`src/rtl/spi_pkg.sv`:
```
// rtl/spi_pkg.sv - shared constants and state type for the SPI up-counter slave
//
// Purpose : frame geometry and FSM state encoding used by spi_upcounter_slave.
// Ports   : none (package).
package spi_pkg;

  localparam int COUNTER_W  = 14;  // reassembled counter width
  localparam int FRAME_BITS = 16;  // bits per SS assertion (two bytes)
  localparam int PAD_W      = 2;   // leading pad bits in byte0, discarded
  localparam int CNT_W      = 5;   // bit counter width, holds 0..FRAME_BITS

  typedef enum logic [1:0] {
    IDLE,
    SHIFT,
    WAIT_CS
  } spi_slave_state_e;

endpackage

```
`src/rtl/spi_sync_edge.sv`:
```
// rtl/spi_sync_edge.sv - multi-flop synchronizer with rise/fall pulse outputs
//
// Purpose : bring one asynchronous pin into the clk domain and flag its edges.
// Ports   : clk, reset (async, active-high), din (async pin),
//           level (synchronized value), rise / fall (1-cycle edge pulses).
module spi_sync_edge #(
  parameter int SYNC_STAGES = 2
) (
  input  logic clk,
  input  logic reset,
  input  logic din,
  output logic level,
  output logic rise,
  output logic fall
);

  logic [SYNC_STAGES-1:0] sync;
  logic                   prev;

  always_ff @(posedge clk or posedge reset) begin
    if (reset) begin
      sync <= '0;
      prev <= 1'b0;
    end else begin
      sync[0] <= din;
      for (int i = 1; i < SYNC_STAGES; i++) begin
        sync[i] <= sync[i-1];
      end
      prev <= sync[SYNC_STAGES-1];
    end
  end

  // Edges compare the synchronizer output with its one-cycle-old copy, so a
  // pin edge is acted upon SYNC_STAGES+1 clocks after it happens.
  assign level = sync[SYNC_STAGES-1];
  assign rise  = sync[SYNC_STAGES-1] & ~prev;
  assign fall  = ~sync[SYNC_STAGES-1] & prev;

endmodule

```
`src/rtl/spi_upcounter_slave.sv`:
```
// rtl/spi_upcounter_slave.sv - SPI mode-0 slave receiving the 14-bit up-counter value
//
// Purpose : oversample SCLK/MOSI/SS_N, reassemble one 16-bit frame per SS
//           assertion and publish the low 14 bits only on complete frames.
// Ports   : clk, reset (async, active-high), sclk, mosi, ss_n (SPI pins),
//           miso (echo of previous value, or 0), o_counter (held value),
//           o_valid (update pulse), o_frame_err (abort pulse), o_busy.
// Config  : SPI_MISO_ECHO_EN builds a tx register that shifts the previously
//           received value back to the master; undefined drives miso to 0.
module spi_upcounter_slave
  import spi_pkg::*;
#(
  parameter int COUNTER_W   = spi_pkg::COUNTER_W,
  parameter int FRAME_BITS  = spi_pkg::FRAME_BITS,
  parameter int SYNC_STAGES = 2
) (
  input  logic                 clk,
  input  logic                 reset,
  input  logic                 sclk,
  input  logic                 mosi,
  input  logic                 ss_n,
  output logic                 miso,
  output logic [COUNTER_W-1:0] o_counter,
  output logic                 o_valid,
  output logic                 o_frame_err,
  output logic                 o_busy
);

  localparam logic [CNT_W-1:0] LAST_BIT = CNT_W'(FRAME_BITS - 1);
  localparam logic [CNT_W-1:0] FULL_CNT = CNT_W'(FRAME_BITS);

  logic sclk_level, sclk_rise, sclk_fall;
  logic mosi_level, mosi_rise, mosi_fall;
  logic ss_level,   ss_rise,   ss_fall;

  spi_sync_edge #(.SYNC_STAGES(SYNC_STAGES)) u_sync_sclk (
    .clk(clk), .reset(reset), .din(sclk),
    .level(sclk_level), .rise(sclk_rise), .fall(sclk_fall)
  );

  spi_sync_edge #(.SYNC_STAGES(SYNC_STAGES)) u_sync_mosi (
    .clk(clk), .reset(reset), .din(mosi),
    .level(mosi_level), .rise(mosi_rise), .fall(mosi_fall)
  );

  spi_sync_edge #(.SYNC_STAGES(SYNC_STAGES)) u_sync_ss (
    .clk(clk), .reset(reset), .din(ss_n),
    .level(ss_level), .rise(ss_rise), .fall(ss_fall)
  );

  spi_slave_state_e        state;
  logic [CNT_W-1:0]        bit_cnt;
  logic [FRAME_BITS-1:0]   shreg;
  logic [FRAME_BITS-1:0]   shreg_next;

  // mosi passes through the same synchronizer depth as sclk, so its level is
  // aligned with the detected sclk rise.
  assign shreg_next = {shreg[FRAME_BITS-2:0], mosi_level};

  always_ff @(posedge clk or posedge reset) begin
    if (reset) begin
      state       <= IDLE;
      bit_cnt     <= '0;
      shreg       <= '0;
      o_counter   <= '0;
      o_valid     <= 1'b0;
      o_frame_err <= 1'b0;
    end else begin
      o_valid     <= 1'b0;
      o_frame_err <= 1'b0;
      case (state)
        IDLE: begin
          if (ss_fall) begin
            bit_cnt <= '0;
            shreg   <= '0;
            state   <= SHIFT;
          end
        end

        SHIFT: begin
          if (sclk_rise) begin
            shreg <= shreg_next;
            if (bit_cnt != FULL_CNT) begin
              bit_cnt <= bit_cnt + 1'b1;
            end
          end
          // A 16th rise landing in the same cycle as the ss_n rise still
          // completes the frame, so it is tested before the abort case.
          if (sclk_rise && bit_cnt == LAST_BIT) begin
            o_counter <= shreg_next[COUNTER_W-1:0];
            o_valid   <= 1'b1;
            state     <= ss_rise ? IDLE : WAIT_CS;
          end else if (ss_rise) begin
            o_frame_err <= 1'b1;
            state       <= IDLE;
          end
        end

        WAIT_CS: begin
          if (ss_rise) begin
            state <= IDLE;
          end
        end

        default: state <= IDLE;
      endcase
    end
  end

  assign o_busy = (state != IDLE);

`ifdef SPI_MISO_ECHO_EN
  logic [FRAME_BITS-1:0] tx;

  // Loaded at frame start with the value currently held, so the master reads
  // back what it sent in the previous frame.
  always_ff @(posedge clk or posedge reset) begin
    if (reset) begin
      tx <= '0;
    end else if (state == IDLE && ss_fall) begin
      tx <= {{(FRAME_BITS-COUNTER_W){1'b0}}, o_counter};
    end else if (state != IDLE && sclk_fall) begin
      tx <= {tx[FRAME_BITS-2:0], 1'b0};
    end
  end

  assign miso = tx[FRAME_BITS-1];

  logic unused_edges;
  assign unused_edges = mosi_rise ^ mosi_fall ^ sclk_level ^ ss_level;
`else
  assign miso = 1'b0;

  logic unused_edges;
  assign unused_edges = mosi_rise ^ mosi_fall ^ sclk_level ^ ss_level ^ sclk_fall;
`endif

endmodule

```
`config.mk`:
```
export PLATFORM = asap7
export DESIGN_NAME = spi_upcounter_slave
export DESIGN_NICKNAME = d
export VERILOG_FILES = /design/src/rtl/spi_pkg.sv /design/src/rtl/spi_sync_edge.sv /design/src/rtl/spi_upcounter_slave.sv
export SDC_FILE = /design/constraint.sdc
export NUM_CORES = 1
export LEC_CHECK = 0
export BUFFER_PORTS_ARGS = -buffer_cell BUFx2_ASAP7_75t_R
export CAP_MARGIN = 5
export CORE_ASPECT_RATIO = 1.5
export CORE_MARGIN = 1.2
export CORE_UTILIZATION = 39
export CORNER = TC
export DETAILED_ROUTE_END_ITERATION = 8
export PLACE_DENSITY = 0.71
export SYNTH_ARGS = -nofsm -noshare
export SYNTH_HDL_FRONTEND = slang
export SYNTH_SLANG_ARGS = --single-unit
```
`constraint.sdc`:
```
# times in ps, capacitances in fF
create_clock -name clk -period 260 [get_ports clk]
set_input_delay 52 -clock clk [delete_from_list [all_inputs] [get_ports clk]]
set_output_delay 52 -clock clk [all_outputs]
set_load 2 [all_outputs]
```
==> flow_metrics.tcl, run 1 <==
set metrics [dict create \
    synth.distinct_cells 29 \
    pwr-share-seq_pct 44.1 \
    area_growth_pct 25.6 \
    finClkSkew_ps 6.26 \
    clkPwrFrac_pct 36.0 \
    path_max_fanout 15 \
    dr_wl_m4_um 33 \
    finalCritPeriodShare_pct 98.0 \
    irDropWorstVdd_v 0.00337 \
    clock_path_buffers 2 \
    fin_hold_ws_ps 5.26 \
    clock-root-buffer "BUFx2" \
    sw_frac_of_total_pct 37.2 \
    clk_latency_ps 58 \
    port_buffers 21 \
    p_total_w 0.000308 \
    vias_per_cell 5.33 \
    yosysWarningCount 1 \
    drtIter0Drc 45 \
    antenna_left 0 \
    grt_pass1_vias 1687 \
    chipWidth_um 9.39 \
    relSlewSlack_pct 58.1 \
    syn_area_um2 28.6 \
    postRouteWirelength_um 454 \
    antenna-diode-count 0 \
    finalHoldViolCount 0 \
    leakage_nw 25.3 \
    cts_made_buffers 5 \
    gr-total-overflow 0 \
    rows 38 \
    die_area_um2 121 \
    worstSetupStartpointType "register" \
    cp.required_ps 299 \
    finalMaxSlewViolations 0 \
    hold_path_class "in -> reg" \
    nets 259 \
    path_clk_slew_ps 42 \
    pre_cts_slack_ps 8.84 \
    finalSetupViolations 0 \
    fin_crit_ps 255 \
    tritoncts_num_sinks 44 \
    io_pins 23 \
    grt_usage_pct 5.04 \
    synth-seq-cells 44 \
    drive_above_1_share_pct 31.0 \
    wl_per_cell_um 1.37 \
    power_density_nw_per_um2 8590 \
    seq_area_frac_synth_pct 58.4 \
    tritoncts "done" \
    syn_inst 174 \
    setup_ws_ps 5.25 \
    via_count 1765 \
    synth.avg_cell_area_um2 0.164 \
    core_um2 70.9 \
    grt_pass1_wl_um 772 \
    worst_pin_slew_ps 134 \
    m3WireLength_um 244 \
    cts_max_level 2 \
    drc 0 \
    cts-resized-gates 0 \
    end_kind "register" \
    gp_congestion 0.489 \
    status "finished, final reports clean" \
    dp_hpwl_um 329 \
    max_freq_mhz 3930 \
    drt_first_pass_iters 2 \
    wl_m2_um 159 \
    grt_max_degree 45 \
    p_int_w 0.000193 \
    rsz0062_at_grt "true" \
    p_comb_share_pct 19.9 \
    crit_arrival_ps 293 \
    timing.max_cap.violations 0 \
    die_y_um 12.9 \
    path_class "reg -> reg" \
    p_sw_w 0.000115 \
    start_util_pct 40.3 \
]
-- cell usage in the layout, fill, tap and decap left out, types with 2 or more instances in the layout --
cell type,n
TIEHIx1,44
OA21x2,17
DFFASRHQNx1,44
AND2x2,3
OAI21x1,14
OA211x2,2
OR4x1,15
OR3x1,2
INVx1,30
BUFx3,12
AOI21x1,14
AND4x1,2
AND3x1,2
BUFx2,31
OR2x2,2
AO32x1,2
BUFx6f,3
NAND2x1,3
-- Yosys cell counts --
cell type | count | area [um2]
BUFx12f | 1 | 0.262
NAND2x2 | 1 | 0.146
NAND2x1 | 3 | 0.262
OR4x2 | 1 | 0.117
OR4x1 | 15 | 1.53
INVx1 | 30 | 1.31
BUFx2 | 7 | 0.510
BUFx6f | 2 | 0.292
AOI211x1 | 1 | 0.175
OR2x2 | 2 | 0.175
AO32x1 | 2 | 0.233
DFFASRHQNx1 | 44 | 16.7
OAI21x1 | 14 | 1.63
OA211x2 | 2 | 0.233
AND4x1 | 2 | 0.204
INVx2 | 1 | 0.0583
OR3x1 | 2 | 0.175
AND2x2 | 3 | 0.262
AND5x1 | 1 | 0.117
NOR2x2 | 1 | 0.146
AO21x1 | 1 | 0.0875
AOI21x1 | 14 | 1.63
AND3x1 | 2 | 0.175
OR2x4 | 1 | 0.117
TIELOx1 | 1 | 0.0437
OA21x2 | 17 | 1.74
AND4x2 | 1 | 0.117
BUFx3 | 1 | 0.0875
TIEHIx1 | 1 | 0.0437
-- layer usage --
metal	share of wire [%]	global-route usage, %
M4	7.3	1.83
M5	3.7	2.14
M7	0	0
M6	0	0
M3	54	10.8
M2	35	9.81
-- layout make-up --
type	count	area, um2
tap	76	2.22
clock buffer	6	0.569
fill	377	35.1
clock inverter	2	0.408
timing repair buffer	41	3.38
inverter	31	1.37
sequential	44	16.7
tie	45	1.97
multi-input combinational	86	9.27
-- stage by stage --
step,util [%],cell area (um2),std cells,TNS [ps]
4_1_cts,50.2,35.6,328,0
3_3_place_gp,48.6,34.4,317,0
2_1_floorplan,-,30.4,217,-20.2
5_1_grt,50.6,35.9,331,-3.17
3_5_place_dp,48.6,34.4,317,0
6_report,50.6,35.9,331,0
-- path summary, 6_finish.rpt --
kind | slack [ps] | end | from | depth (start not counted)
setup / recovery | 5 | o_counter[5]$_DFFE_PP0P_ | bit_cnt[3]$_DFFE_PP0P_ | 5
hold / removal | 5 | u_sync_ss.sync[0]$_DFF_PP0_ | ss_n | 2
setup reg to reg | 5 | o_counter[5]$_DFFE_PP0P_ | bit_cnt[3]$_DFFE_PP0P_ | 5
hold reg to reg | 45 | u_sync_sclk.sync[1]$_DFF_PP0_ | u_sync_sclk.sync[0]$_DFF_PP0_ | 1
max in group asynchronous | 191 | bit_cnt[0]$_DFFE_PP0P_ | reset | 3
min in group asynchronous | 28 | u_sync_ss.sync[0]$_DFF_PP0_ | reset | 3
-- logic make-up (layout without fill, tap and decap cells) --
family	after synthesis	in the layout	share of synthesized area, %
flops	44	44	58.4
buf+inv	42	80	8.83
other cells	2	45	0.306
simple gates	35	35	12.4
compound gates	51	51	20.1
-- power groups by stage --
stage | Combinational (W) | Sequential, W | Clock [W]
finish | 0.0000613 | 0.000136 | 0.000111
global route | 0.0000647 | 0.000137 | 0.000119
CTS | 0.0000609 | 0.000136 | 0.000113
detailed placement | 0.0000602 | 0.000141 | 0
global placement | 0.0000596 | 0.000141 | 0
floorplan | 0.0000445 | 0.000142 | 0
-- flip-flops by register name, indices dropped and copies added (netlist names) --
signal / flops
o_valid: 1
o_counter: 14
u_sync_mosi.sync: 2
u_sync_ss.prev: 1
u_sync_sclk.prev: 1
u_sync_ss.sync: 2
u_sync_sclk.sync: 2
o_frame_err: 1
bit_cnt: 5
shreg: 13
state: 2
-- critical path, cell delays in order, from the launching register on --
cell and delay (ps):
DFFASRHQNx1 69, OR4x1 47, OR4x2 53, BUFx6f 28
OA21x2 28, AOI21x1 12
-- repair_timing --
| item | 4_1_cts | 5_1_grt |
|---|---|---|
| setup buffers | 0 | 1 |
| hold endpoints to repair | 3 | 2 |
| setup endpoints to repair | 0 | 4 |
| hold buffers | 3 | 2 |
Power figures use the tool's default switching activity.
==> run 2: changes to the inputs <==
- CTS_CLUSTER_SIZE: unset -> 14
- SETUP_SLACK_MARGIN: unset -> 30.0
==> run 2 against run 1 <==
  * Global-route usage grew 0.32 points
  * Total power shrank 2.8%
  * Register-to-register slack is essentially flat
  * Die area is the same
  * Wire length grew 7.5%
  * Largest cell class unchanged
  * Sequential cell count is the same
  * First-iteration DRC count shrank 27%
  * Sequential power is essentially flat
  * Via count grew 3.0%
  * Design area grew 0.77%
  * Highest routed layer unchanged
==> flow_metrics.tcl, run 2 (synthesized netlist as in run 1, its figures left out) <==
set metrics [dict create \
    chipWidth_um 9.39 \
    antenna-diode-count 0 \
    regMostFlops "o_counter" \
    cp.required_ps 296 \
    start_util_pct 40.3 \
    final_cell_mix "DFFASRHQNx1, TIEHIx1, BUFx2" \
    gp_congestion 0.491 \
    antenna_left 0 \
    path_buf_inv 1 \
    drt_first_pass_iters 2 \
    startpoint "bit_cnt[2]$_DFFE_PP0P_" \
    finalHoldViolCount 0 \
    core_um2 70.9 \
    die_area_um2 121 \
    area_growth_pct 26.5 \
    finalMaxSlewViolations 0 \
    rows 38 \
    die_y_um 12.9 \
    leakage_nw 26.6 \
    regToRegStartpoint "bit_cnt[2]$_DFFE_PP0P_" \
    numPlacedInstances 317 \
    largest_reg_flops 14 \
    wl_per_cell_um 1.46 \
    gr-total-overflow 0 \
    max_freq_mhz 3930 \
    rsz0062_at_grt "true" \
    port_buffers 21 \
    drc 0 \
    tritoncts_num_sinks 44 \
    clock-root-buffer "BUFx2" \
    status "finished, final reports clean" \
    tritoncts "done" \
    path_class "reg -> reg" \
    clk_latency_ps 54 \
    postRouteWirelength_um 488 \
    final_util_pct 51.0 \
    irDropWorstVdd_v 0.00296 \
    grt_pass1_wl_um 824 \
    fillers 388 \
    finalSetupViolations 0 \
    worstSetupStartpointType "register" \
    clock_path_buffers 2 \
    reg_top3 "o_counter x14, shreg x13, bit_cnt x5" \
    path_clk_slew_ps 36 \
    dp_hpwl_um 344 \
    path_max_fanout 8 \
    power_density_nw_per_um2 8290 \
    finalCritPeriodShare_pct 97.9 \
    grt_max_degree 27 \
    finClkSkew_ps 4.46 \
    final_cells 334 \
    drive_above_1_share_pct 32.6 \
    end_kind "register" \
    cp_top_family "simple AND/OR/NAND/NOR gates" \
    drtIter0Drc 33 \
    cts_made_buffers 5 \
    critPathMaxStageDelay_ps 68 \
    nets 263 \
    crit_slowest_cell "DFFASRHQNx1" \
    relSlewSlack_pct 73.6 \
    grt_usage_pct 5.36 \
    io_pins 23 \
    crit_arrival_ps 290 \
    cts_max_level 2 \
    hold_path_class "in -> async" \
    worst_pin_slew_ps 84.6 \
    fin_crit_ps 254 \
    path_cells "OR4x1 -> OR4x2 -> BUFx6f -> OA21x2 -> AOI21x1" \
    timing.max_cap.violations 0 \
    via_count 1818 \
    grt_pass1_vias 1778 \
    vias_per_cell 5.44 \
]
[run 2: cell types whose count changed in the layout (fill, tap and decap cells not counted), sizes merged]
cell     delta
BUF         +5
INV         -1
CKINVDC     -1
[run 2: routing by layer]
| layer | track usage [%] | vias to the layer above | routed length [um] | share of wire (%) |
|---|---|---|---|---|
| M5 | 2.14 | 0 | 18 | 3.7 |
| M3 | 11.8 | 86 | 272 | 56 |
| M6 | 0 | 0 | 0 | 0 |
| M4 | 2.20 | 17 | 41 | 8.4 |
| M2 | 9.89 | 1013 | 156 | 32 |
| M7 | 0 | - | 0 | 0 |
| M1 | - | 702 | - | - |
[run 2: through the flow]
stage / power, W / instance area, um2 / hold slack [ps] / TNS, ps / worst slack (ps)
after global routing: 0.000310 / 36.1 / 3.46 / 0 / 0.310
after global placement: 0.000201 / 34.5 / 46.7 / 0 / 12.5
after floorplan: 0.000187 / 30.5 / 41.6 / -20.2 / -3.50
after CTS: 0.000301 / 36.1 / 6.38 / 0 / 7.40
after detailed placement: 0.000201 / 34.5 / 47.2 / 0 / 9.43
final: 0.000300 / 36.1 / 8.25 / 0 / 5.56
[run 2: cell type report]
class | count | area [um2] | share of cell area [%]
sequential | 44 | 16.7 | 46.1
clock buffer | 7 | 0.642 | 1.77
tie | 45 | 1.97 | 5.45
timing repair buffer | 45 | 3.97 | 11.0
inverter | 31 | 1.39 | 3.83
tap | 76 | 2.22 | 6.13
multi-input combinational | 86 | 9.29 | 25.7
[run 2: worst register-to-register path: cells and delay by family, from the launching register on]
kind | cells | stage delay [ps]
AOI/OAI and AO/OA | 2 | 40
buffers and inverters | 1 | 27
DFF | 1 | 68
and+or+nand+nor | 2 | 102
[run 2: repair_timing]
item | CTS | global route
pin swaps | 18 | 2
resized for setup | 10 | 0
setup buffers | 2 | 1
cloned | 4 | 0
setup endpoints to repair | 37 | 37
hold buffers | 3 | 0
hold endpoints to repair | 3 | 0
[run 2: report_power, final]
part / total, W / switching, W / internal (W)
clock network: 0.0000981 / 0.0000586 / 0.0000395
registers: 0.000137 / 0.00000599 / 0.000131
logic: 0.0000650 / 0.0000399 / 0.0000250
[run 2: worst paths after layout]
check | slack, ps | cells past startpoint | endpoint
max | 6 | 5 | o_counter[4]$_DFFE_PP0P_
min | 8 | 2 | u_sync_sclk.sync[0]$_DFF_PP0_
max reg2reg | 6 | 5 | o_counter[4]$_DFFE_PP0P_
min reg2reg | 42 | 1 | u_sync_mosi.sync[1]$_DFF_PP0_
max in group asynchronous | 179 | 3 | o_counter[6]$_DFFE_PP0P_
min in group clk | 9 | 2 | u_sync_ss.sync[0]$_DFF_PP0_
==> run 3: changes to the inputs <==
- BUFFER_PORTS_ARGS: -buffer_cell BUFx2_ASAP7_75t_R -> unset
- DONT_BUFFER_PORTS: unset -> 1
- PLACE_DENSITY: 0.71 -> 0.68
==> run 3 against run 2 <==
  * First-iteration DRC count is 58% lower
  * Sequential cell count stayed put
  * Register-to-register slack better by 2 ps
  * Non-clock buffer count is 15 lower
  * Worst hold slack better by 2.6 ps
  * Total power is 6.9% lower
  * Worst setup slack better by 2.3 ps
  * Sequential power hardly changed
  * Clock power is 22% lower
  * Final cell count is 5.1% lower
  * Wire length is 0.41% lower
==> flow_metrics.tcl, run 3 (synthesized netlist as in run 1, its figures left out) <==
set metrics [dict create \
    status "finished, final reports clean" \
    worstSetupStartpointType "register" \
    cp.depth 5 \
    m3WireLength_um 272 \
    cp.required_ps 296 \
    end_kind "register" \
    power_density_nw_per_um2 8030 \
    drtIter0Drc 14 \
    fin_crit_ps 252 \
    antenna_left 0 \
    path_buf_inv 1 \
    clk_latency_ps 54 \
    top_layer "M5" \
    finClkSkew_ps 5.26 \
    die_y_um 12.9 \
    nets 248 \
    numPlacedInstances 296 \
    postRouteWirelength_um 486 \
    vias_per_cell 5.64 \
    wl_per_cell_um 1.53 \
    worst_pin_slew_ps 196 \
    crit_arrival_ps 288 \
    path_clk_slew_ps 35 \
    io_pins 23 \
    regToRegStartpoint "bit_cnt[3]$_DFFE_PP0P_" \
    wl_m2_um 163 \
    final_util_pct 49.0 \
    crit_slowest_cell "DFFASRHQNx1" \
    cts_made_buffers 5 \
    worstHoldPathCells 2 \
    grt_pass1_vias 1718 \
    final_cell_mix "DFFASRHQNx1, TIEHIx1, INVx1" \
    gr-total-overflow 0 \
    fin_hold_ws_ps 10.8 \
    placed_cell_area_um2 32.8 \
    tns_ps 0 \
    dr_wl_m4_um 33 \
    grt_usage_pct 5.25 \
    relSlewSlack_pct 38.7 \
    timing.max_cap.violations 0 \
    min_to "u_sync_mosi.sync[0]$_DFF_PP0_" \
    finalInstanceArea_um2 34.7 \
    min_from "mosi" \
    via_count 1787 \
    reg2regPathDepth 5 \
    startpoint "bit_cnt[3]$_DFFE_PP0P_" \
    die_area_um2 121 \
    finalHoldViolCount 0 \
    leakage_nw 24.3 \
    path_cells "OR4x1 -> OR4x2 -> BUFx6f -> OA21x2 -> AOI21x1" \
    regToRegSetupSlack_ps 8 \
    rows 38 \
    rsz0062_at_grt "true" \
    gp_congestion 0.505 \
    r2r_end "o_counter[4]$_DFFE_PP0P_" \
    port_buffers 0 \
    start_util_pct 40.3 \
    drt_first_pass_iters 2 \
    reg_top3 "o_counter x14, shreg x13, bit_cnt x5" \
    max_freq_mhz 3970 \
    path_max_fanout 11 \
    critPathMaxStageDelay_ps 67 \
    cts_max_level 2 \
    drc 0 \
    chipWidth_um 9.39 \
    grt_max_degree 45 \
    clock-root-buffer "BUFx2" \
    antenna-diode-count 0 \
    finalCritPeriodShare_pct 97.0 \
    tritoncts_num_sinks 44 \
    final_cells 317 \
    path_class "reg -> reg" \
    finalMaxSlewViolations 0 \
    finalSetupViolations 0 \
    largest_reg_flops 14 \
    area_growth_pct 21.6 \
    hold_path_class "in -> reg" \
    clock_path_buffers 2 \
    dp_hpwl_um 333 \
    grt_pass1_wl_um 803 \
    irDropWorstVdd_v 0.00217 \
    core_um2 70.9 \
    tritoncts "done" \
    regMostFlops "o_counter" \
    cp_top_family "simple AND/OR/NAND/NOR gates" \
    drive_above_1_share_pct 27.8 \
]
==> run 3: cell types whose count changed in the layout (fill, tap and decap cells not counted) <==
cell	change
BUFx3	+6
BUFx10	-1
BUFx2	-19
BUFx6f	-2
BUFx4f	-1
OR2x6	+1
OR2x4	-1
==> run 3: repair_timing <==
item / in CTS / in global routing
hold buffers: 6 / 0
endpoints found under the setup margin: 36 / 36
pin swaps: 18 / 3
hold endpoints to repair: 3 / 0
cloned: 2 / 0
resized for setup: 8 / 0
setup buffers: 5 / 3
==> run 3: area by class of cell <==
class | count | area (um2)
clock buffers | 5 | 0.365
fillers | 381 | 36.2
inverters | 31 | 1.39
multi-input cells | 86 | 9.35
flip-flops and latches | 44 | 16.7
well taps | 76 | 2.22
tie cells | 45 | 1.97
repair buffers | 30 | 2.77
==> run 3: stage by stage <==
stage                     power (W)  worst slack [ps]
after floorplan            0.000187             -3.50
after global placement     0.000200             -5.52
after detailed placement   0.000200             -6.85
after CTS                  0.000281              5.23
after global routing       0.000291              2.64
final                      0.000279              7.91
==> run 3: power by group <==
group	internal (W)	leakage, nW	switching [W]
combinational	0.0000258	17.4	0.0000398
sequential	0.000131	6.56	0.00000584
clock	0.0000199	0.341	0.0000569
total	0.000176	24.3	0.000103
==> run 3: worst max path at each step <==
stage	slack, ps	to
finish	8	o_counter[4]$_DFFE_PP0P_
global route	3	o_counter[9]$_DFFE_PP0P_
CTS	5	o_counter[4]$_DFFE_PP0P_
detailed placement	-7	o_counter[5]$_DFFE_PP0P_
global placement	-6	o_counter[5]$_DFFE_PP0P_
floorplan	-3	o_counter[12]$_DFFE_PP0P_
==> run 3: worst reg2reg max path, delay by kind of cell, from the launching register on <==
family / cells / stage delay, ps
AND/OR/NAND/NOR: 2 / 99
flip-flops: 1 / 67
AO/OA/AOI/OAI: 2 / 41
buffers and inverters: 1 / 27
==> run 3: routing by layer <==
| layer | global-route usage (%) | vias to the layer above |
|---|---|---|
| M4 | 1.96 | 16 |
| M6 | 0 | 0 |
| M1 | - | 670 |
| M5 | 2.10 | 0 |
| M7 | 0 | - |
| M2 | 9.95 | 1021 |
| M3 | 11.5 | 80 |
